### src/rtl/wb_ctrl_pkg.sv
// Shared widths, source codes and helpers for the writeback controller slice.
package wb_ctrl_pkg;
  localparam int REG_ADDR_W = 5;
  localparam int REG_W      = 32;
  localparam int REG_NUM    = 32;
  localparam int STARVE_W   = 4;

  typedef logic [REG_ADDR_W-1:0] reg_addr_t;
  typedef logic [REG_W-1:0]      reg_t;

  localparam reg_t ZERO_WORD = '0;

  typedef enum logic [1:0] {
    WB_SRC_NONE = 2'd0,
    WB_SRC_ALU  = 2'd1,
    WB_SRC_LSU  = 2'd2,
    WB_SRC_MDU  = 2'd3
  } wb_src_e;

  function automatic logic [REG_NUM-1:0] reg_onehot(input reg_addr_t a);
    reg_onehot    = '0;
    reg_onehot[a] = 1'b1;
  endfunction
endpackage

### src/rtl/wb_scoreboard.sv
// Pending-destination vector for issue hazard checks; set on issue, cleared on LSU/MDU writeback.
module wb_scoreboard
  import wb_ctrl_pkg::*;
(
  input  logic               clk,
  input  logic               rst,
  input  logic               set_i,
  input  reg_addr_t          set_addr_i,
  input  logic               clr_i,
  input  reg_addr_t          clr_addr_i,
  output logic [REG_NUM-1:0] busy_o
);
  logic [REG_NUM-1:0] set_mask;
  logic [REG_NUM-1:0] clr_mask;

  // x0 is never tracked; set is applied after clear so it wins on a collision
  assign set_mask = (set_i && set_addr_i != '0) ? reg_onehot(set_addr_i) : '0;
  assign clr_mask = clr_i ? reg_onehot(clr_addr_i) : '0;

  always_ff @(posedge clk or posedge rst) begin
    if (rst) busy_o <= '0;
    else     busy_o <= (busy_o & ~clr_mask) | set_mask;
  end
endmodule

### src/rtl/wb_ctrl.sv
// Writeback controller: arbitrates ALU/LSU/MDU results onto the single GPR write port.
// Define WB_SCOREBOARD_EN to build the pending-destination scoreboard (busy_o).
module wb_ctrl
  import wb_ctrl_pkg::*;
#(
  parameter int STARVE_MAX = 4
) (
  input  logic               clk,
  input  logic               rst,
  input  logic               alu_valid_i,
  input  reg_addr_t          alu_waddr_i,
  input  reg_t               alu_wdata_i,
  input  logic               lsu_valid_i,
  output logic               lsu_ready_o,
  input  reg_addr_t          lsu_waddr_i,
  input  reg_t               lsu_wdata_i,
  input  logic               mdu_valid_i,
  output logic               mdu_ready_o,
  input  reg_addr_t          mdu_waddr_i,
  input  reg_t               mdu_wdata_i,
  input  logic               sb_set_i,
  input  reg_addr_t          sb_set_addr_i,
  output logic [REG_NUM-1:0] busy_o,
  output logic               wb_we_o,
  output reg_addr_t          wb_waddr_o,
  output reg_t               wb_wdata_o
);
  localparam logic [STARVE_W-1:0] STARVE_LIM = STARVE_W'(STARVE_MAX);

  logic [STARVE_W-1:0] starve_cnt;
  wb_src_e             lm_win;
  wb_src_e             src_win;
  reg_addr_t           win_waddr;
  reg_t                win_wdata;
  logic                win_we;
  logic                we_p1;
  reg_addr_t           waddr_p1;
  reg_t                wdata_p1;

  // Stage 0: pick the winner; LSU/MDU only compete when the ALU is idle
  always_comb begin
    lm_win = WB_SRC_NONE;
    if (starve_cnt == STARVE_LIM) begin
      if (mdu_valid_i)      lm_win = WB_SRC_MDU;
      else if (lsu_valid_i) lm_win = WB_SRC_LSU;
    end else begin
      if (lsu_valid_i)      lm_win = WB_SRC_LSU;
      else if (mdu_valid_i) lm_win = WB_SRC_MDU;
    end
    src_win   = alu_valid_i ? WB_SRC_ALU : lm_win;
    win_waddr = '0;
    win_wdata = ZERO_WORD;
    case (src_win)
      WB_SRC_ALU: begin win_waddr = alu_waddr_i; win_wdata = alu_wdata_i; end
      WB_SRC_LSU: begin win_waddr = lsu_waddr_i; win_wdata = lsu_wdata_i; end
      WB_SRC_MDU: begin win_waddr = mdu_waddr_i; win_wdata = mdu_wdata_i; end
      default:    ;
    endcase
    win_we = (src_win != WB_SRC_NONE) && (win_waddr != '0);
  end

  assign lsu_ready_o = !alu_valid_i && (lm_win == WB_SRC_LSU);
  assign mdu_ready_o = !alu_valid_i && (lm_win == WB_SRC_MDU);

  always_ff @(posedge clk or posedge rst) begin
    if (rst)                                          starve_cnt <= '0;
    else if (!mdu_valid_i || src_win == WB_SRC_MDU)   starve_cnt <= '0;
    else if (starve_cnt != STARVE_LIM)                starve_cnt <= starve_cnt + STARVE_W'(1);
  end

  // Stage 1: registered write port; address/data only move on a real write
  always_ff @(posedge clk or posedge rst) begin
    if (rst) begin
      we_p1    <= 1'b0;
      waddr_p1 <= '0;
      wdata_p1 <= ZERO_WORD;
    end else begin
      we_p1 <= win_we;
      if (win_we) begin
        waddr_p1 <= win_waddr;
        wdata_p1 <= win_wdata;
      end
    end
  end

  assign wb_we_o    = we_p1;
  assign wb_waddr_o = waddr_p1;
  assign wb_wdata_o = wdata_p1;

`ifdef WB_SCOREBOARD_EN
  logic sb_clr_p1;

  always_ff @(posedge clk or posedge rst) begin
    if (rst) sb_clr_p1 <= 1'b0;
    else     sb_clr_p1 <= win_we && (src_win == WB_SRC_LSU || src_win == WB_SRC_MDU);
  end

  wb_scoreboard u_scoreboard (
    .clk        (clk),
    .rst        (rst),
    .set_i      (sb_set_i),
    .set_addr_i (sb_set_addr_i),
    .clr_i      (sb_clr_p1),
    .clr_addr_i (waddr_p1),
    .busy_o     (busy_o)
  );
`else
  logic unused_sb;
  assign unused_sb = sb_set_i ^ (^sb_set_addr_i);
  assign busy_o    = '0;
`endif
endmodule

### config.mk
export PLATFORM = ihp-sg13g2
export DESIGN_NAME = wb_ctrl
export DESIGN_NICKNAME = d
export VERILOG_FILES = /design/src/rtl/wb_ctrl_pkg.sv /design/src/rtl/wb_scoreboard.sv /design/src/rtl/wb_ctrl.sv
export SDC_FILE = /design/constraint.sdc
export NUM_CORES = 1
export LEC_CHECK = 0
export ABC_AREA = 1
export ABC_CLOCK_PERIOD_IN_PS = 1500
export BUFFER_PORTS_ARGS = -buffer_cell sg13g2_buf_2
export CORE_MARGIN = 20
export CORE_UTILIZATION = 46
export CTS_BUF_LIST = sg13g2_buf_2
export DETAILED_ROUTE_END_ITERATION = 7
export GPL_TIMING_DRIVEN = 0
export PLACE_DENSITY = 0.82
export SETUP_SLACK_MARGIN = 0.02
export SLEW_MARGIN = 10
export SYNTH_ARGS = -nofsm -noshare
export SYNTH_HDL_FRONTEND = slang
export SYNTH_SLANG_ARGS = --single-unit
### constraint.sdc
create_clock -name clk -period 1.5 [get_ports clk]
set_input_delay 0.15 -clock clk [delete_from_list [all_inputs] [get_ports clk]]
set_output_delay 0.15 -clock clk [all_outputs]
set_load 0.01 [all_outputs]
# --- Word-level counts from Yosys, hierarchy flattened ---
# Index checks and enable logic that the tools add are counted.
word_totals:
  reg_bits: 42
  latch_bits: 0
  mem_bits_rw: 0
  mem_bits_ro: 0
  inputBits: 122
  word_cells: 31
  n_memories: 0
op_classes:
  n_addsub: 1
  n_mul: 0
  div: 0
  n_lt_le_gt_ge: 0
  n_eq_ne: 7
  shifts: 0
  muxes: 10
  bitwise: 0
  reduce_logical: 9
ops:
  columns: ["operator", "n"]
  rows:
  - ["32-bit one-hot mux with 3 select lines", 1]
  - ["5-bit one-hot mux with 3 select lines", 1]
  - ["2-bit two-way mux", 6]
  - ["2-bit equality test, second input constant", 4]
  - ["4-bit two-way mux", 2]
  - ["5-bit nonzero test", 1]
  - ["4-bit by 1-bit adder with 4-bit output, second input constant", 1]
  - ["4-bit by 3-bit equality test with 1-bit output, second input constant", 1]
  - ["4-bit by 3-bit inequality test with 1-bit output, second input constant", 1]
  - ["2-bit nonzero test", 2]
  - ["1-bit logical AND", 3]
  - ["2-bit by 1-bit equality test with 1-bit output, second input constant", 1]
  - ["1-bit zero test", 2]
  - ["1-bit logical OR", 1]

# --- Longest topological paths before layout ---
# Gate-level depths: netlist (run 1).
logic_depth:
  depth_word: 8
  mapped_depth: 13

# --- Worst setup path before layout (run 1) ---
# No wires, ideal clock.
synth_timing:
  path_kind: "register to register"
  from: "register starve_cnt[2]"
  to: "register wdata_p1[0] (netlist: wb_wdata_o[0])"
  arrival_time_ns: 1.056
  slack_ns: 0.325
  path_stages_with_launch: 13
  period_less_slack_ns: 1.175
  path_cell_list: "dfrbpq_1 inv_4 nor2_2 nand3_1 nand3_1 nand2_2 nor2b_2 nand2_2 nor2b_2 nand2_2 buf_4 nand2_2 nand2_1"
synth_between:
  elab_chain_len: 7
synth_rtl:
  columns: ["item", "line", "text"]
  rows:
  - ["start: declaration", "wb_ctrl.sv:30", "logic [STARVE_W-1:0] starve_cnt;"]
  - ["start signal: assignment", "wb_ctrl.sv:68", "else if (starve_cnt != STARVE_LIM) starve_cnt <= starve_cnt + STARVE_W'(1);"]
  - ["4-bit by 3-bit equality test with 1-bit output *", "wb_ctrl.sv:43", "if (starve_cnt == STARVE_LIM) begin"]
  - ["2-bit two-way mux *", "wb_ctrl.sv:43", null]
  - ["2-bit two-way mux *", "wb_ctrl.sv:50", "src_win = alu_valid_i ? WB_SRC_ALU : lm_win;"]
  - ["2-bit equality test or 2-bit by 1-bit equality test with 1-bit output (tied branches)", "wb_ctrl.sv:53", "case (src_win)"]
  - ["5-bit one-hot mux with 3 select lines", "wb_ctrl.sv:53", null]
  - ["5-bit nonzero test", "wb_ctrl.sv:59", "win_we = (src_win != WB_SRC_NONE) && (win_waddr != '0);"]
  - ["1-bit logical AND *", "wb_ctrl.sv:59", null]
  - ["named net win_we", "wb_ctrl.sv:35", "logic win_we;"]
  - ["end signal: assignment", "wb_ctrl.sv:81", "wdata_p1 <= win_wdata;"]
  - ["end: declaration", "wb_ctrl.sv:38", "reg_t wdata_p1;"]
# The timed path passes the listed nets; every way through them passes the cells marked *.
# A chain may end at the register's enable or synchronous reset.

# --- Worst setup path after layout (run 1) ---
layout_timing:
  from: "register starve_cnt[2]"
  to: "register wdata_p1[15] (netlist: wb_wdata_o[15])"
layout_between:
  elab_chain_len: 7
layout_rtl:
  columns: ["item", "line"]
  rows:
  - ["4-bit by 3-bit equality test with 1-bit output *", "wb_ctrl.sv:43"]
  - ["2-bit two-way mux *", "wb_ctrl.sv:43"]
  - ["2-bit two-way mux *", "wb_ctrl.sv:50"]
  - ["2-bit equality test or 2-bit by 1-bit equality test with 1-bit output (tied branches)", "wb_ctrl.sv:53"]
  - ["5-bit one-hot mux with 3 select lines", "wb_ctrl.sv:53"]
  - ["5-bit nonzero test", "wb_ctrl.sv:59"]
  - ["1-bit logical AND", "wb_ctrl.sv:59"]
# Every way passes the cells marked *; elsewhere a longest branch is shown, timed or not.

==> results of run 1 <==
metal layers:
metal | vias to the layer above | wire (um) | track usage
Metal1 | 1692 | - | -
Metal2 | 1434 | 8440 | 0.267
Metal3 | 67 | 7240 | 0.162
Metal4 | 0 | 316 | 0.00115
Metal5 | - | 0 | 0
layout make-up:
cell class	count	area, um^2
clock buffer	9	81.6
clock inverter	6	32.7
buffer	53	621
timing repair buffer	207	2110
fill	504	2630
inverter	6	39.9
tie	32	232
sequential	42	2060
multi-input combinational	280	2280
cell usage in the layout (no fill, tap or decap), types with 3 or more instances in the layout:
master	n
nor2_2	5
inv_1	10
nand2_2	15
buf_1	75
buf_4	7
nand2_1	165
dfrbpq_1	39
buf_16	7
buf_8	15
tielo	32
nand3_1	78
buf_2	165
nor2b_1	4
dfrbpq_2	3
flip-flops by register name, indices dropped and copies added, names as in the netlist:
| signal | count |
|---|---|
| starve_cnt | 4 |
| wb_waddr_o | 5 |
| wb_wdata_o | 32 |
| wb_we_o | 1 |
path summary, 6_finish.rpt:
path / endpoint / start / cells after the start
setup / recovery: wb_wdata_o[15]$_DFFE_PP0P_ / starve_cnt[2]$_DFFE_PP0P_ / 16
hold / removal: wb_wdata_o[8]$_DFFE_PP0P_ / lsu_wdata_i[8] / 5
max in group asynchronous: wb_wdata_o[24]$_DFFE_PP0P_ / rst / 4
min in group asynchronous: wb_waddr_o[4]$_DFFE_PP0P_ / rst / 3
setup reg to reg: wb_wdata_o[15]$_DFFE_PP0P_ / starve_cnt[2]$_DFFE_PP0P_ / 16
hold reg to reg: starve_cnt[0]$_DFFE_PP0P_ / starve_cnt[0]$_DFFE_PP0P_ / 1
power breakdown:
part	internal [mW]	switching, mW
logic	0.382	0.330
registers	1.63	0.0414
clock network	0.131	0.267
total	2.15	0.638
cell families (layout without fill, tap and decap cells):
family / Yosys count / in the layout / synth area share
other: 1 / 32 / 0.00148
AO/OA/AOI/OAI: 4 / 4 / 0.00739
flip-flops: 42 / 42 / 0.419
buffers and inverters: 60 / 281 / 0.117
AND/OR/NAND/NOR: 276 / 276 / 0.455
through the flow:
step / worst slack, ns / cell area [um^2] / TNS (ns)
2_1_floorplan: 0.325 / 5130 / 0
3_3_place_gp: 0.0602 / 6540 / 0
3_5_place_dp: -0.317 / 6750 / -7.66
4_1_cts: 0.00901 / 7120 / 0
5_1_grt: -0.106 / 7460 / -1.81
6_report: -0.00722 / 7460 / -0.00722
critical path: cells and delay by family, from the launching register on:
family | cells | cell delay [ns]
buffers and inverters | 7 | 0.53
and+or+nand+nor | 9 | 0.66
DFF | 1 | 0.21
repair_timing:
item	in CTS	in global routing
endpoints found under the setup margin	38	36
pin swaps	10	42
setup buffers	16	11
resized for setup	35	27
==> impl_metrics.yaml, run 1 <==
floorplan:
  core.rowCount: 26
  start_util: 0.486
  ioPinCount: 194
  floorplan.tapcells: 0
  die_h_um: 143
  die_outline_area_um2: 20500
  design.core.area_um2: 10100
  die_width_um: 143
cts:
  number_of_h_tree_levels: 3
  cts_tree: "built"
  cts-root-buf: "buf_2"
  clock_tree.buffer_depth: 2
  cts.sink_count: 42
  clkLatencyLatePin_ns: 0.26
  cts_hold_buf: 0
  cts_buffers: 9
  clkSlewWorstSetupHoldPaths_ns: 0.08
routing:
  drt-initial-drc-count: 175
  route.vias.total: 3193
  vias_per_inst: 5.03
  post_drt_wl_per_cell_um: 25.2
  ant_nets: 0
  drt_pass_1_iters: 5
  wirelength_mm: 16.0
  remaining_drc_errors: 0
worst_setup_path:
  register_to_register_setup_slack_ns: -0.007
  delay_of_the_slowest_cell_on_the_worst_path_ns: 0.21
  cp.arrival_ns: 1.65
  critical_path_class: "flop to flop"
  critical_path.endpoint_type: "flop"
  cp.required_ns: 1.64
  path_cells: "inv_4 -> nor2_2 -> nand3_1 -> buf_4 -> buf_1 -> nand3_1 -> nand2_1 -> nor2_2 -> nand2_2 -> nor2b_2 -> buf_8 -> buf_8 -> buf_8 -> buf_8 -> nand3_1 -> nand2_1"
  setup.worst_path.start_class: "flop"
  critical_path.slowest_cell: "dfrbpq_2"
  worstPathMaxFanout: 8
  crit_top_cell: "buf_8"
synthesis:
  synth_top_cell_by_area: "dfrbpq_1"
  synth.ff_latch_count: 42
  synthTopCellsByCount: "168 x nand2_1, 78 x nand3_1, 43 x buf_1"
  synth_warnings: 1
  netlist_instances: 383
  distinct_cells_synth: 19
  synth_top_cell_area_share: 0.419
  synth_sequential_area_ratio: 0.419
  synth.most_common_cell: "nand2_1"
  ys.flop_type: "dfrbpq_1"
  postSynthAreaPerCell_um2: 12.8
  synth_area_leaders: "dfrbpq_1 42%, nand2_1 25%, nand3_1 14%, buf_1 6.4%, buf_8 3.4%"
  syn_area_um2: 4910
grt:
  grt_first_pass_wirelength_mm: 22.9
  grt_max_degree: 9
  initial_antenna_violation_count: 0
  grt_pass1_vias: 3216
  globalRouteOverflowTotal: 0
  all_layer_global_routing_usage: 0.104
layout:
  flow.area_growth_from_synthesis_pct: 52.1
  fin_cells: 635
  nNetsFinal: 753
  final_core_utilization: 0.739
  layout-drive-gt1-share: 0.350
  num_antenna_cells: 0
placed_design:
  place_congestion: 0.631
  hpwl_mm: 13.1
  port_buffers: 155
  dp_cells: 598
sta:
  grt_setup_unrepaired: "true"
  setup_ws_ns: -0.00722
  post-route-period-util: 1.00
  setup_viol: 1
  fin_crit_ns: 1.51
  worst_slew_slack_as_a_fraction_of_its_limit: 0.900
  finalHoldViolations: 0
  max_slew.worst_pin.slew_ns: 0.251
  holdWs_ns: 0.156
  skew_final_ns: 0.0117
  drv_fanout: 0
  slew_viol_final: 0
  max_freq_mhz: 663
power:
  max-vdd-ir-drop_uv: 22300
  p_leak_nw: 219
  total_power_mw: 2.79
  power.density_nw_per_um2: 373
outcome:
  status: "complete, but fails checks"
  failed_checks: "setup timing"
run:
  cap_violations: 0
min_path:
  worst_min_delay_path_category: "input pin to flop"
No activity file was read; power rests on OpenSTA's default activity.
==> inputs of run 2 (changes only) <==
- ABC_AREA: 1 -> 0
- PLACE_DENSITY: 0.82 -> 0.81
==> run 2 against run 1 <==
Clock skew up 0.0034 ns. Combinational power down 7.6%. The run now ends clean. Via count down 2.9%. Synthesized area up 1.1%. Register-to-register slack better by 0.08 ns. Final area down 4.5%. Clock power down 2%. Worst setup slack better by 0.080 ns.
==> impl_metrics.yaml, run 2 <==
outcome:
  status: "complete, no violations"
routing:
  ant_nets: 0
  remaining_drc_errors: 0
  drt-initial-drc-count: 211
  wirelength_mm: 16.0
  post_drt_wl_per_cell_um: 28.4
  drt-metal2-wl_mm: 8.28
  metal3_wirelength_mm: 7.20
  metal4_wirelength_um: 506
  drt_pass_1_iters: 4
  vias_per_inst: 5.50
  route.vias.total: 3099
synthesis:
  ys.flop_type: "dfrbpq_1"
  synth_top_cell_area_share: 0.415
  synth_area_leaders: "dfrbpq_1 41%, nand3_1 14%, mux2_1 12%, nand4_1 7.0%, buf_1 6.7%"
  compound_gate_portion_of_the_synthesized_area: 0.0227
  synth_comb_area_leader: "simple AND/OR/NAND/NOR gates"
  post_synth_xor_area_fraction: 0.00878
  synth_top_cell_by_area: "dfrbpq_1"
  synth_sequential_area_ratio: 0.415
  simple_gate_share_of_the_synthesized_area: 0.312
  synth.ff_latch_count: 42
  synth.most_common_cell: "nand3_1"
  netlist_instances: 322
  postSynthAreaPerCell_um2: 15.4
  distinct_cells_synth: 26
  synthTopCellsByCount: "77 x nand3_1, 46 x buf_1, 42 x dfrbpq_1"
  syn_area_um2: 4960
  synth_warnings: 1
  synth_mux_area_frac: 0.117
power:
  p_leak_nw: 233
  switching_part_of_the_total_power: 0.222
  comb_power_share: 0.238
  internal_power_mw: 2.15
  total_power_mw: 2.76
  switching_power_mw: 0.613
  power.density_nw_per_um2: 388
  power_frac_clock: 0.142
  sequentialPowerShare: 0.620
  max-vdd-ir-drop_uv: 3980
worst_setup_path:
  cp.required_ns: 1.63
  worstPathMaxFanout: 8
  setup.worst_path.start_class: "flop"
  critical_r2r_capture: "wb_wdata_o[14]$_DFFE_PP0P_"
  crit_top_cell: "buf_8"
  worstReg2RegStart: "starve_cnt[1]$_DFFE_PP0P_"
  timing.reg2reg.worst_path_depth: 9
  path_cells: "or2_1 -> o21ai_1 -> a21o_1 -> nor3_2 -> buf_8 -> buf_8 -> buf_16 -> buf_4 -> mux2_1"
  delay_of_the_slowest_cell_on_the_worst_path_ns: 0.23
  critical_path.slowest_cell: "dfrbpq_2"
  critical_path.endpoint_type: "flop"
  register_to_register_setup_slack_ns: 0.07
  cp.arrival_ns: 1.56
  critical_path_class: "flop to flop"
grt:
  grt_first_pass_wirelength_mm: 22.4
  grt_pass1_vias: 3162
  initial_antenna_violation_count: 0
  grt_max_degree: 9
  all_layer_global_routing_usage: 0.100
  globalRouteOverflowTotal: 0
floorplan:
  die_h_um: 144
  die_outline_area_um2: 20700
  die_width_um: 144
  design.core.area_um2: 10200
  start_util: 0.487
  core.rowCount: 26
  ioPinCount: 194
  floorplan.tapcells: 0
sta:
  max_slew.worst_pin.slew_ns: 0.250
  grt_setup_unrepaired: "false"
  post-route-period-util: 0.952
  skew_final_ns: 0.0150
  slew_viol_final: 0
  finalHoldViolations: 0
  drv_fanout: 0
  setup_viol: 0
  setup_total_negative_slack_ns: 0
  max_freq_mhz: 701
  fin_crit_ns: 1.43
  worst_slew_slack_as_a_fraction_of_its_limit: 0.900
cts:
  clock_tree.buffer_depth: 2
  cts_buffers: 9
  cts.sink_count: 42
  clkLatencyLatePin_ns: 0.26
  cts_hold_buf: 0
  number_of_h_tree_levels: 3
  cts_tree: "built"
  cts-root-buf: "buf_2"
  clkSlewWorstSetupHoldPaths_ns: 0.08
placed_design:
  place_congestion: 0.575
  port_buffers: 154
  hpwl_mm: 13.4
run:
  cap_violations: 0
min_path:
  hp-start: "mdu_valid_i"
  worst_min_delay_path_category: "input pin to flop"
  hold_path_depth: 3
  whs_endpoint: "starve_cnt[3]$_DFFE_PP0P_"
layout:
  mostFrequentLayoutCells: "171 x buf_2, 77 x buf_1, 77 x nand3_1"
  flow.area_growth_from_synthesis_pct: 43.7
  multiInputGateArea_um2: 2300
  nNetsFinal: 681
  n_fill_cell: 542
  layout.cells.most_common: "buf_2"
  largest_register_ffs: 32
  layout.area.seq_um2: 2060
  num_antenna_cells: 0
  layout-drive-gt1-share: 0.341
[run 2: worst max-delay path by stage]
| stage | endpoint | from | cells past startpoint |
|---|---|---|---|
| floorplan | starve_cnt[0]$_DFFE_PP0P_ | rst | 1 |
| global placement | wb_wdata_o[29]$_DFFE_PP0P_ | rst | 2 |
| detailed placement | wb_wdata_o[14]$_DFFE_PP0P_ | lsu_waddr_i[1] | 10 |
| CTS | wb_wdata_o[14]$_DFFE_PP0P_ | starve_cnt[1]$_DFFE_PP0P_ | 9 |
| global route | wb_wdata_o[14]$_DFFE_PP0P_ | starve_cnt[0]$_DFFE_PP0P_ | 9 |
| finish | wb_wdata_o[14]$_DFFE_PP0P_ | starve_cnt[1]$_DFFE_PP0P_ | 9 |
[run 2: logic make-up (layout without fill, tap and decap cells)]
group	after synthesis	after routing
buffers and inverters	63	273
muxes	32	32
other	1	32
and+or+nand+nor	171	171
xor gates and xnor gates	3	3
DFF	42	42
AOI/OAI and AO/OA	10	10
[run 2: area by class of cell]
cell class	count	share of cell area
inverters	4	0.00305
plain buffers	59	0.0868
clock inverters	6	0.00458
flip-flops and latches	42	0.289
repair buffers	195	0.250
multi-input cells	216	0.322
tie cells	32	0.0326
clock buffers	9	0.0115
[run 2: per-stage QoR]
stage | std cells | util | hold slack (ns) | setup WS (ns) | instance area [um^2]
2_1_floorplan | 353 | - | 0.254 | 0.408 | 5190
3_3_place_gp | 507 | 0.646 | 0.299 | 0.0663 | 6580
3_5_place_dp | 539 | 0.669 | 0.301 | -0.439 | 6820
4_1_cts | 558 | 0.688 | 0.0577 | 0.0281 | 7010
5_1_grt | 563 | 0.700 | 0.0798 | 0.0160 | 7130
6_report | 563 | 0.700 | 0.0834 | 0.0727 | 7130
[run 2: critical path: cells and delay by family, from the launching register on]
kind / cells / cell delay, ns
AOI/OAI and AO/OA: 2 / 0.28
muxes: 1 / 0.17
buffers and inverters: 4 / 0.40
and+or+nand+nor: 2 / 0.22
DFF: 1 / 0.23
[run 2: repair_timing]
| action | 4_1_cts | 5_1_grt |
|---|---|---|
| pin swaps | 0 | 2 |
| hold endpoints to repair | 0 | 0 |
| setup buffers | 4 | 5 |
| setup endpoints to repair | 37 | 29 |
| gates resized for setup | 15 | 13 |
[run 2: metal layers]
| layer | track usage | share of wire | vias up |
|---|---|---|---|
| Metal1 | - | - | 1594 |
| Metal2 | 0.250 | 0.52 | 1408 |
| Metal3 | 0.159 | 0.45 | 97 |
| Metal4 | 0.00183 | 0.032 | 0 |
| Metal5 | 0 | 0 | - |
[run 2: power by group through the flow]
stage / clock [mW] / combinational [mW] / sequential, mW
global placement: 0 / 0.594 / 1.74
detailed placement: 0 / 0.629 / 1.74
CTS: 0.400 / 0.638 / 1.71
finish: 0.392 / 0.658 / 1.71
global route: 0.440 / 0.707 / 1.72
floorplan: 0 / 0.298 / 1.76
